--- config.mk ---
export PLATFORM = ihp-sg13g2
export DESIGN_NAME = uart_tx
export DESIGN_NICKNAME = d
export VERILOG_FILES = /design/src/rtl/uart_tx.sv
export SDC_FILE = /design/constraint.sdc
export NUM_CORES = 1
export LEC_CHECK = 0
export ABC_AREA = 0
export BUFFER_PORTS_ARGS = -buffer_cell sg13g2_buf_2
export CELL_PAD_IN_SITES_DETAIL_PLACEMENT = 1
export CELL_PAD_IN_SITES_GLOBAL_PLACEMENT = 2
export CORE_MARGIN = 17
export CORE_UTILIZATION = 32
export CTS_CLUSTER_DIAMETER = 40
export DETAILED_ROUTE_END_ITERATION = 12
export PLACE_DENSITY = 0.62
export SLEW_MARGIN = 10
export SYNTH_ARGS = -nofsm -noshare
export SYNTH_HDL_FRONTEND = slang
export SYNTH_SLANG_ARGS = --single-unit
--- constraint.sdc ---
create_clock -name clk -period 1.4 [get_ports clk]
set_clock_uncertainty 0.15 [all_clocks]
set_input_delay 0.07 -clock clk [delete_from_list [all_inputs] [get_ports clk]]
set_output_delay 0.07 -clock clk [all_outputs]
set_load 0.005 [all_outputs]
--- src/rtl/uart_tx.sv ---
// uart_tx: 8N1 UART transmitter with a one-byte holding buffer in front of the shift register.
module uart_tx #(
    parameter int CLK_PER_BIT = 100
) (
    input  logic       clk,
    input  logic       rst_n,
    input  logic [7:0] data,
    input  logic       valid,
    output logic       ready,
    output logic       serial_line,
    output logic       busy
);
    localparam int CW = $clog2(CLK_PER_BIT);
    localparam logic [CW-1:0] LAST = CW'(CLK_PER_BIT - 1);
    localparam logic [1:0] IDLE = 2'd0, START = 2'd1, DATA = 2'd2, STOP = 2'd3;
    logic [1:0]    state;
    logic [CW-1:0] cnt;
    logic [2:0]    idx;
    logic [7:0]    shift;
    logic [7:0]    hold;
    logic          full;
    logic          tick;
    always_comb begin
        tick = cnt == LAST;
        busy = state != IDLE || full;
    end
    // Accept needs an empty buffer and a drain needs a full one, so they never share an edge.
    always_ff @(posedge clk or negedge rst_n) begin
        if (!rst_n) begin
            state       <= IDLE;
            cnt         <= '0;
            idx         <= '0;
            shift       <= '0;
            hold        <= '0;
            full        <= 1'b0;
            ready       <= 1'b1;
            serial_line <= 1'b1;
        end else begin
            if (valid && ready) begin
                hold  <= data;
                full  <= 1'b1;
                ready <= 1'b0;
            end
            if (state != IDLE) cnt <= tick ? '0 : cnt + 1'b1;
            case (state)
                IDLE: if (full) begin
                    shift       <= hold;
                    full        <= 1'b0;
                    ready       <= 1'b1;
                    state       <= START;
                    serial_line <= 1'b0;
                end
                START: if (tick) begin
                    state       <= DATA;
                    idx         <= '0;
                    serial_line <= shift[0];
                end
                DATA: if (tick) begin
                    if (idx == 3'd7) begin
                        state       <= STOP;
                        serial_line <= 1'b1;
                    end else begin
                        idx         <= idx + 3'd1;
                        serial_line <= shift[idx + 3'd1];
                    end
                end
                STOP: if (tick) begin
                    if (full) begin
                        shift       <= hold;
                        full        <= 1'b0;
                        ready       <= 1'b1;
                        state       <= START;
                        serial_line <= 1'b0;
                    end else begin
                        state <= IDLE;
                    end
                end
            endcase
        end
    end
endmodule

==> metrics.txt, run 1 <==
Top FF cell, synth=dfrbpq_1; gr ovfl total=0; VDD IR max=about 0.0064 V; Area contributors post-synth=dfrbpq_1 (56%), mux2_1 (11%), nand2_1 (3.5%); gpl congestion=0.472; fin nets=between 150 and 200; Ant. Diodes=0; synthesis-to-finish area growth=14.6%; Die Height=126 µm; share of the synthesized area in the top cell type=between 50 and 60%; core region area=around 7900 µm²; area of the die=around 16000 µm²; Synth Register Bits=31; Metal4 WL=about 71 µm; DR DRC count=0; sequential area share after synthesis=between 50% and 60%; DP Worst Slack=between 90 and 100 ps; Wirelength per Cell=26.1 µm; vias per std cell=slightly above 6; WL final=4460 µm; Global Route Usage Sum=4.33%; PwrDens=880 nW/µm²; Mapped Area=between 2000 and 3000 µm²; Arr. time, crit path=1240 ps; # setup viols final=0; final hold violation count=0; commonest non-fill, non-tap cell in the layout=dfrbpq_1; clk buf depth=2; row count=23; first-pass GRT wire length=around 7400 µm; pins over their fanout limit=0; fill count=between 500 and 600; vias in the first global route=1196; Netlist cell types=31; WL Metal2=~2200 µm; Iteration-0 DRC Markers=between 60 and 70; number of top-level pins=14; Syn Inst Count=approximately 130; RSZ-0062 raised after global routing=false; CTS tree=built; number of buffers created by CTS=9; Worst slew margin=approximately 88%; Power, Total=~2.7 mW; Worst Path Required=1340 ps; Worst-Skew Late Latency=roughly 220 ps; commonest cells after routing, fill and taps aside=dfrbpq_1 (31), mux2_1 (16), buf_2 (15), nand2_1 (13); H-tree Lvls=3; Detailed Place HPWL=about 3300 µm; vias=roughly 1.1k; initial antenna violation count=0; worst hold path class=reg -> reg; Ys Warns=1; path type of the worst setup path=reg -> reg; Clock Sinks=31; fin worst setup slack=~100 ps; Post-DRT Antenna Nets=0; status=complete, no violations; TNS Setup=0 ps; Startpoint Class=flop; final core utilization=39.0%; share of cells above drive strength 1=~18%; crit path capture type=flop; hold slack=approximately 140 ps; fmax=771 MHz; Slew Limit Fails=0; worst-margin pin slew=between 300 and 400 ps; synthesized area per cell=between 20 and 25 µm²; Lkg Pwr=307 nW; Synthesized Nets=between 100 and 150; fin crit period=roughly 1300 ps; Well Taps=0; area of the multi-input gates=1040 µm²; max_cap viols=0; largest fanout on the critical path=7; Initial Util=~34%; crit share post-route=between 90 and 100%; top cell type by total area after synthesis=dfrbpq_1; Clock Root Buffer=buf_4; DR pass1 iterations=4; Die W=roughly 130 µm; Port-buffer cells=13; Reg area=approximately 1500 µm²; Clock transition at path regs=about 40 ps; largest net degree at the start of global routing=9; WL Metal3=approximately 2200 µm
-- power by group --
group          switching (mW)  internal (mW)
sequential              0.160           1.67
clock                   0.212          0.237
combinational           0.171          0.269
-- flip-flops by register name, summed over array words and instances (netlist names) --
register and count:
serial_line 1, hold 8, shift 8, full 1, idx 3, cnt 7
ready 1, state 2
-- critical path, stage by stage, from the launching register on --
cell,delay [ps]
dfrbpq_1,230
nor3_2,130
and4_1,200
buf_1,160
nand2_1,170
nand2_1,70
a221oi_1,80
-- worst paths after layout --
kind,from,end,slack (ps),cells after the start
min in group asynchronous,rst_n,ready,290,2
setup reg to reg,cnt[2],idx[1],100,6
hold / removal,cnt[1],cnt[1],140,1
setup / recovery,cnt[2],idx[1],100,6
max in group asynchronous,rst_n,idx[0],420,4
hold reg to reg,cnt[1],cnt[1],140,1
-- Yosys cell counts (2+ instances only) --
cell type   n
a22oi_1     3
nand4_1     3
nor2b_1     2
or2_1       2
o21ai_1     9
xnor2_1     6
a21oi_1     4
nand3_1     4
inv_1       4
nand2b_1    4
nor3_1      4
mux2_1     16
buf_1       4
nand2_1    13
dfrbpq_1   31
and2_1      2
buf_8       3
and4_1      2
nor2_1      6
-- layer usage --
| metal | vias up | share of wire (%) | track usage [%] |
|---|---|---|---|
| Metal1 | 563 | - | - |
| Metal2 | 488 | 50 | 10.2 |
| Metal3 | 15 | 48 | 7.41 |
| Metal4 | 0 | 1.6 | 0 |
| Metal5 | - | 0 | 0 |
-- timing repair --
| action | 4_1_cts | 5_1_grt |
|---|---|---|
| endpoints found under the hold margin | 11 | 0 |
| setup buffers | 0 | 0 |
| resized for setup | 0 | 0 |
| hold buffers | 10 | 0 |
-- metrics by stage --
stage | std cells | area (µm²)
finish | 171 | 3090
global route | 171 | 3090
CTS | 171 | 3090
detailed placement | 151 | 2790
global placement | 151 | 2790
floorplan | 134 | 2700
-- area by class of cell --
cell class	instances	area share [%]
repair buffers	35	12.0
clock buffers	9	4.23
clock inverters	1	0.176
flip-flops and latches	31	49.1
multi-input cells	91	33.7
inverters	4	0.705
-- cells by family (layout without fill, tap and decap cells) --
| logic type | Yosys count | in the layout | synth area share [%] |
|---|---|---|---|
| flops | 31 | 31 | 56.3 |
| xor+xnor | 6 | 6 | 3.23 |
| compound gates | 19 | 19 | 7.13 |
| buf+inv | 12 | 49 | 5.05 |
| mux | 17 | 17 | 11.5 |
| simple gates | 49 | 49 | 16.8 |
Power figures use the tool's default switching activity.
==> run 2: changes to the inputs <==
--- a/config.mk
+++ b/config.mk
@@ -9,6 +9,7 @@
 export BUFFER_PORTS_ARGS = -buffer_cell sg13g2_buf_2
 export CELL_PAD_IN_SITES_DETAIL_PLACEMENT = 1
 export CELL_PAD_IN_SITES_GLOBAL_PLACEMENT = 2
+export CORE_ASPECT_RATIO = 1.5
 export CORE_MARGIN = 17
 export CORE_UTILIZATION = 32
 export CTS_CLUSTER_DIAMETER = 40
==> run 2 against run 1 <==
Effect of this change: first-iteration DRC count rose by 29%; sequential power is essentially flat; non-clock buffer count up 1; global-route usage increased by 0.30 points; worst hold slack got worse by 4.2 ps; final cell count is 0.58% higher; total power rose by 0.63%; die area is 0.81% higher; clock power hardly changed; core utilization fell by 0.82 points; final area increased by 0.70%; largest power group unchanged; highest routed layer unchanged.
==> metrics.txt, run 2 (synthesis gave the netlist of run 1 again) <==
status=complete, no violations (unchanged); worst-margin pin slew=252 ps (was 305 ps); Iteration-0 DRC Markers=89 (was 69); fin crit period=1270 ps (was 1300 ps); CTS tree=built (unchanged); fin nets=184 (was 183); number of buffers created by CTS=9 (unchanged); Clock Sinks=31 (unchanged); commonest cells after routing, fill and taps aside=dfrbpq_1 (31), mux2_1 (16), buf_2 (14), nand2_1 (13), dlygate4sd3_1 (11) (was dfrbpq_1 (31), mux2_1 (16), buf_2 (15), nand2_1 (13)); DR DRC count=0 (unchanged); Worst-Skew Late Latency=220 ps (about the same); synthesis-to-finish area growth=15.4% (was 14.6%); number of top-level pins=14 (unchanged); worst hold path class=reg -> reg (unchanged); Worst Path Buf+Inv=1 (unchanged); Worst slew margin=90.0% (was 87.8%); vias=1068 (was 1066); row count=29 (was 23); Placed Area=2790 µm² (unchanged); share of cells above drive strength 1=17.4% (was 17.5%); Power, Total=2.74 mW (was 2.72 mW); fmax=786 MHz (was 771 MHz); Startpoint Class=flop (unchanged); Post-CTS Setup Inserts=0 (unchanged); WL final=4690 µm (was 4460 µm); Reg area=1520 µm² (unchanged); core region area=8160 µm² (was 7930 µm²); pins over their fanout limit=0 (unchanged); delay-heaviest family, CP=simple AND/OR/NAND/NOR gates (unchanged); Largest regs=hold: 8 flops, shift: 8 flops, cnt: 7 flops (unchanged); initial antenna violation count=0 (unchanged); Post-DRT Antenna Nets=0 (unchanged); commonest non-fill, non-tap cell in the layout=dfrbpq_1 (unchanged); area of the die=16000 µm² (was 15800 µm²); vias per std cell=6.21 (was 6.23); crit share post-route=90.8% (was 92.7%); Global Route Usage Sum=4.63% (was 4.33%); Ant. Diodes=0 (unchanged); largest net degree at the start of global routing=9 (unchanged); CP peak stage delay=230 ps (about the same); Slowest-stage cell, CP=dfrbpq_1 (unchanged); max_cap viols=0 (unchanged); worst r2r src=cnt[2] (unchanged); Clock Root Buffer=buf_4 (unchanged); final hold violation count=0 (unchanged); Die Height=146 µm (was 126 µm); RSZ-0062 raised after global routing=false (unchanged); fin worst setup slack=128 ps (was 103 ps); Worst R2R Path Depth=6 (unchanged); largest fanout on the critical path=8 (was 7); Arr. time, crit path=1220 ps (was 1240 ps); path type of the worst setup path=reg -> reg (unchanged); first-pass GRT wire length=7730 µm (was 7420 µm); Placed Cells=151 (unchanged); Stages on worst setup path=6 (unchanged); Worst R2R Setup Slack=130 ps (was 100 ps); TNS Setup=0 ps (unchanged); worst hold endpoint=cnt[1] (unchanged); Worst Path Required=1350 ps (was 1340 ps); DP Worst Slack=95.7 ps (was 95.1 ps); PwrDens=879 nW/µm² (was 880 nW/µm²); clk buf depth=2 (unchanged); Final Cell Area=3110 µm² (was 3090 µm²); DR pass1 iterations=3 (was 4); gr ovfl total=0 (unchanged); r2r endpoint=shift[5] (was idx[1]); H-tree Lvls=3 (unchanged); final core utilization=38.2% (was 39.0%); Clock transition at path regs=40 ps (about the same); Detailed Place HPWL=3500 µm (was 3340 µm); area of the multi-input gates=1040 µm² (unchanged); Lkg Pwr=317 nW (was 307 nW); Wirelength per Cell=27.2 µm (was 26.1 µm); Port-buffer cells=13 (unchanged); crit path capture type=flop (unchanged); VDD IR max=0.00594 V (was 0.00641 V); # setup viols final=0 (unchanged); vias in the first global route=1160 (was 1196); Post-Layout Cell Count=172 (was 171); Hold Crit Start=cnt[1] (unchanged); Initial Util=33.1% (was 34.0%); fill count=564 (was 538); hold slack=132 ps (was 136 ps); worst-path cell chain=nor3_2 -> and4_1 -> a21oi_2 -> nand2b_2 -> buf_4 -> mux2_1 (was nor3_2 -> and4_1 -> buf_1 -> nand2_1 -> nand2_1 -> a221oi_1); Worst Hold Depth=1 (unchanged); gpl congestion=0.469 (was 0.472); Well Taps=0 (unchanged); Die W=109 µm (was 126 µm); Slew Limit Fails=0 (unchanged)
run 2: cell count changes in the layout (fill, tap and decap cells not counted), sizes merged:
cell         change
dlygate4sd3      +1
run 2: repair_timing:
action | 4_1_cts | 5_1_grt
gates resized for setup | 0 | 1
endpoints found under the setup margin | 0 | 1
hold buffers | 11 | 0
endpoints found under the hold margin | 13 | 0
run 2: power breakdown:
part	switching, mW	internal [mW]	total [mW]
clock network	0.210	0.237	0.447
registers	0.156	1.67	1.83
logic	0.178	0.285	0.463
run 2: how the worst max path moves through the flow:
stage                     startpoint        to  slack [ps]
after floorplan               cnt[2]  shift[4]         180
after global placement        cnt[2]  shift[1]         150
after detailed placement      cnt[2]  shift[5]         100
after CTS                     cnt[2]  shift[5]          80
after global routing          cnt[2]    idx[1]          50
final                         cnt[2]  shift[5]         130
run 2: worst reg2reg max path, delay by kind of cell, from the launching register on:
family,cells,stage delay [ps]
multiplexers,1,140
buffers and inverters,1,110
AND/OR/NAND/NOR,3,450
flip-flops,1,230
AO/OA/AOI/OAI,1,70
run 2: cell type report:
class	count	share of cell area (%)
Sequential cell	31	48.8
Multi-Input combinational cell	91	33.5
Timing Repair Buffer	36	12.7
Clock buffer	9	4.20
Inverter	4	0.700
Clock inverter	1	0.175
run 2: routing by layer:
| metal | track usage [%] | up-vias | wire length [µm] |
|---|---|---|---|
| Metal5 | 0 | - | 0 |
| Metal4 | 0 | 0 | 25 |
| Metal3 | 6.48 | 6 | 1840 |
| Metal2 | 13.0 | 494 | 2820 |
| Metal1 | - | 568 | - |
==> run 3: changes to the inputs <==
--- a/config.mk
+++ b/config.mk
@@ -12,6 +12,7 @@
 export CORE_ASPECT_RATIO = 1.5
 export CORE_MARGIN = 17
 export CORE_UTILIZATION = 32
+export CTS_BUF_LIST = sg13g2_buf_16
 export CTS_CLUSTER_DIAMETER = 40
 export DETAILED_ROUTE_END_ITERATION = 12
 export PLACE_DENSITY = 0.62
==> run 3 against run 2 <==
Effect of this change: maximum frequency fell by 1.8%; clock power rose to 2.8 times the previous value; worst hold slack got worse by 120 ps; non-clock buffer count fell by 3; largest cell class unchanged; combinational power fell by 4.5%; global-route usage fell by 0.15 points; highest routed layer unchanged; final area rose by 7.2%; sequential share of layout area fell by 3.3 points.
==> metrics.txt, run 3 (synthesis gave the netlist of run 1 again) <==
initial antenna violation count=0 (unchanged); Arr. time, crit path=1180 ps (was 1220 ps); WL Metal2=2770 µm (was 2820 µm); clk buf depth=2 (unchanged); commonest non-fill, non-tap cell in the layout=dfrbpq_1 (unchanged); Global Route Usage Sum=4.48% (was 4.63%); Iteration-0 DRC Markers=79 (was 89); Die W=109 µm (unchanged); number of buffers created by CTS=9 (unchanged); Post-CTS Setup Inserts=0 (unchanged); Worst slew margin=89.5% (was 90.0%); synthesis-to-finish area growth=23.7% (was 15.4%); # setup viols final=0 (unchanged); WL Metal3=1790 µm (was 1840 µm); final hold violation count=0 (unchanged); fin nets=181 (was 184); Post-DRT Antenna Nets=0 (unchanged); vias=1058 (was 1068); Initial Util=33.1% (unchanged); Well Taps=0 (unchanged); PwrDens=1060 nW/µm² (was 879 nW/µm²); Worst R2R Path Depth=6 (unchanged); Startpoint Class=flop (unchanged); Port-buffer cells=13 (unchanged); area of the die=16000 µm² (unchanged); WL final=4580 µm (was 4690 µm); Worst Path Required=1290 ps (was 1350 ps); first-pass GRT wire length=7600 µm (was 7730 µm); largest net degree at the start of global routing=9 (unchanged); VDD IR max=0.00445 V (was 0.00594 V); status=complete, no violations (unchanged); Largest regs=hold: 8 flops, shift: 8 flops, cnt: 7 flops (unchanged); largest fanout on the critical path=8 (unchanged); max_cap viols=0 (unchanged); Slew Limit Fails=0 (unchanged); crit share post-route=92.5% (was 90.8%); CTS resizes=0 (unchanged); TNS Setup=0 ps (unchanged); vias in the first global route=1149 (was 1160); RSZ-0062 raised after global routing=false (unchanged); crit path capture type=flop (unchanged); Die Height=146 µm (unchanged); gpl congestion=0.469 (unchanged); path type of the worst setup path=reg -> reg (unchanged); Worst-Skew Late Latency=160 ps (was 220 ps); DR DRC count=0 (unchanged); Lkg Pwr=310 nW (was 317 nW); DR pass1 iterations=2 (was 3); core region area=8160 µm² (unchanged); vias per std cell=6.26 (was 6.21); H-tree Lvls=3 (unchanged); worst-margin pin slew=265 ps (was 252 ps); fmax=772 MHz (was 786 MHz); number of top-level pins=14 (unchanged); commonest cells after routing, fill and taps aside=dfrbpq_1 (31), mux2_1 (16), buf_2 (15), nand2_1 (13), buf_1 (10) (was dfrbpq_1 (31), mux2_1 (16), buf_2 (14), nand2_1 (13), dlygate4sd3_1 (11)); hold slack=7.91 ps (was 132 ps); worst hold path class=in -> async (was reg -> reg); fin crit period=1290 ps (was 1270 ps); CTS tree=built (unchanged); Wirelength per Cell=27.1 µm (was 27.2 µm); gr ovfl total=0 (unchanged); fill count=547 (was 564); row count=29 (unchanged); Metal4 WL=21 µm (was 25 µm); Clock transition at path regs=20 ps (was 40 ps); pins over their fanout limit=0 (unchanged); Clock Sinks=31 (unchanged); share of cells above drive strength 1=17.8% (was 17.4%); Ant. Diodes=0 (unchanged); Clock Root Buffer=buf_16 (was buf_4); Detailed Place HPWL=3500 µm (unchanged)
## run 3: cell types whose count changed in the layout (fill, tap and decap cells not counted), sizes merged
cell	before	now
dlygate4sd3	11	8
## run 3: power by group
group          switching, mW  internal [mW]  total [mW]
clock                  0.319          0.933        1.25
combinational          0.177          0.265       0.442
sequential             0.157           1.68        1.83
## run 3: through the flow
step                      setup slack, ps  std cells  area [µm²]  power, mW  utilization, %
after floorplan                       185        134        2700       2.14               -
after global placement                147        151        2790       2.25            34.2
after detailed placement             95.7        151        2790       2.28            34.2
after CTS                            98.0        169        3330       3.56            40.9
after global routing                 26.8        169        3330       3.67            40.9
final                                 105        169        3330       3.53            40.9
## run 3: critical path: stages, from the launching register on
cell      delay, ps
dfrbpq_1        210
nor3_2          120
and4_1          200
a21oi_2          70
nand2b_2        120
buf_2           140
mux2_1          160
## run 3: path summary, 6_finish.rpt
path	slack, ps	end	from
max	110	shift[5]	cnt[2]
min	8	hold[5]	rst_n
max reg2reg	110	shift[5]	cnt[2]
min reg2reg	130	cnt[1]	cnt[1]
max in group asynchronous	760	idx[1]	rst_n
min in group clk	50	ready	valid
## run 3: repair_timing
action,in CTS,in global routing
hold buffers,8,0
hold endpoints to repair,8,0
endpoints found under the setup margin,0,0
## run 3: layer usage
metal	global-route usage (%)	vias to the layer above	part of all wire, %
Metal1	-	564	-
Metal2	12.4	490	60
Metal3	6.35	4	39
Metal4	0	0	0.46
Metal5	0	-	0
## run 3: cell type report
| class | count | area (µm²) | share of cell area [%] |
|---|---|---|---|
| clock inverters | 1 | 5.44 | 0.163 |
| clock buffers | 9 | 408 | 12.2 |
| repair buffers | 33 | 339 | 10.2 |
| inverters | 4 | 21.8 | 0.653 |
| flip-flops and latches | 31 | 1520 | 45.5 |
| multi-input cells | 91 | 1040 | 31.2 |
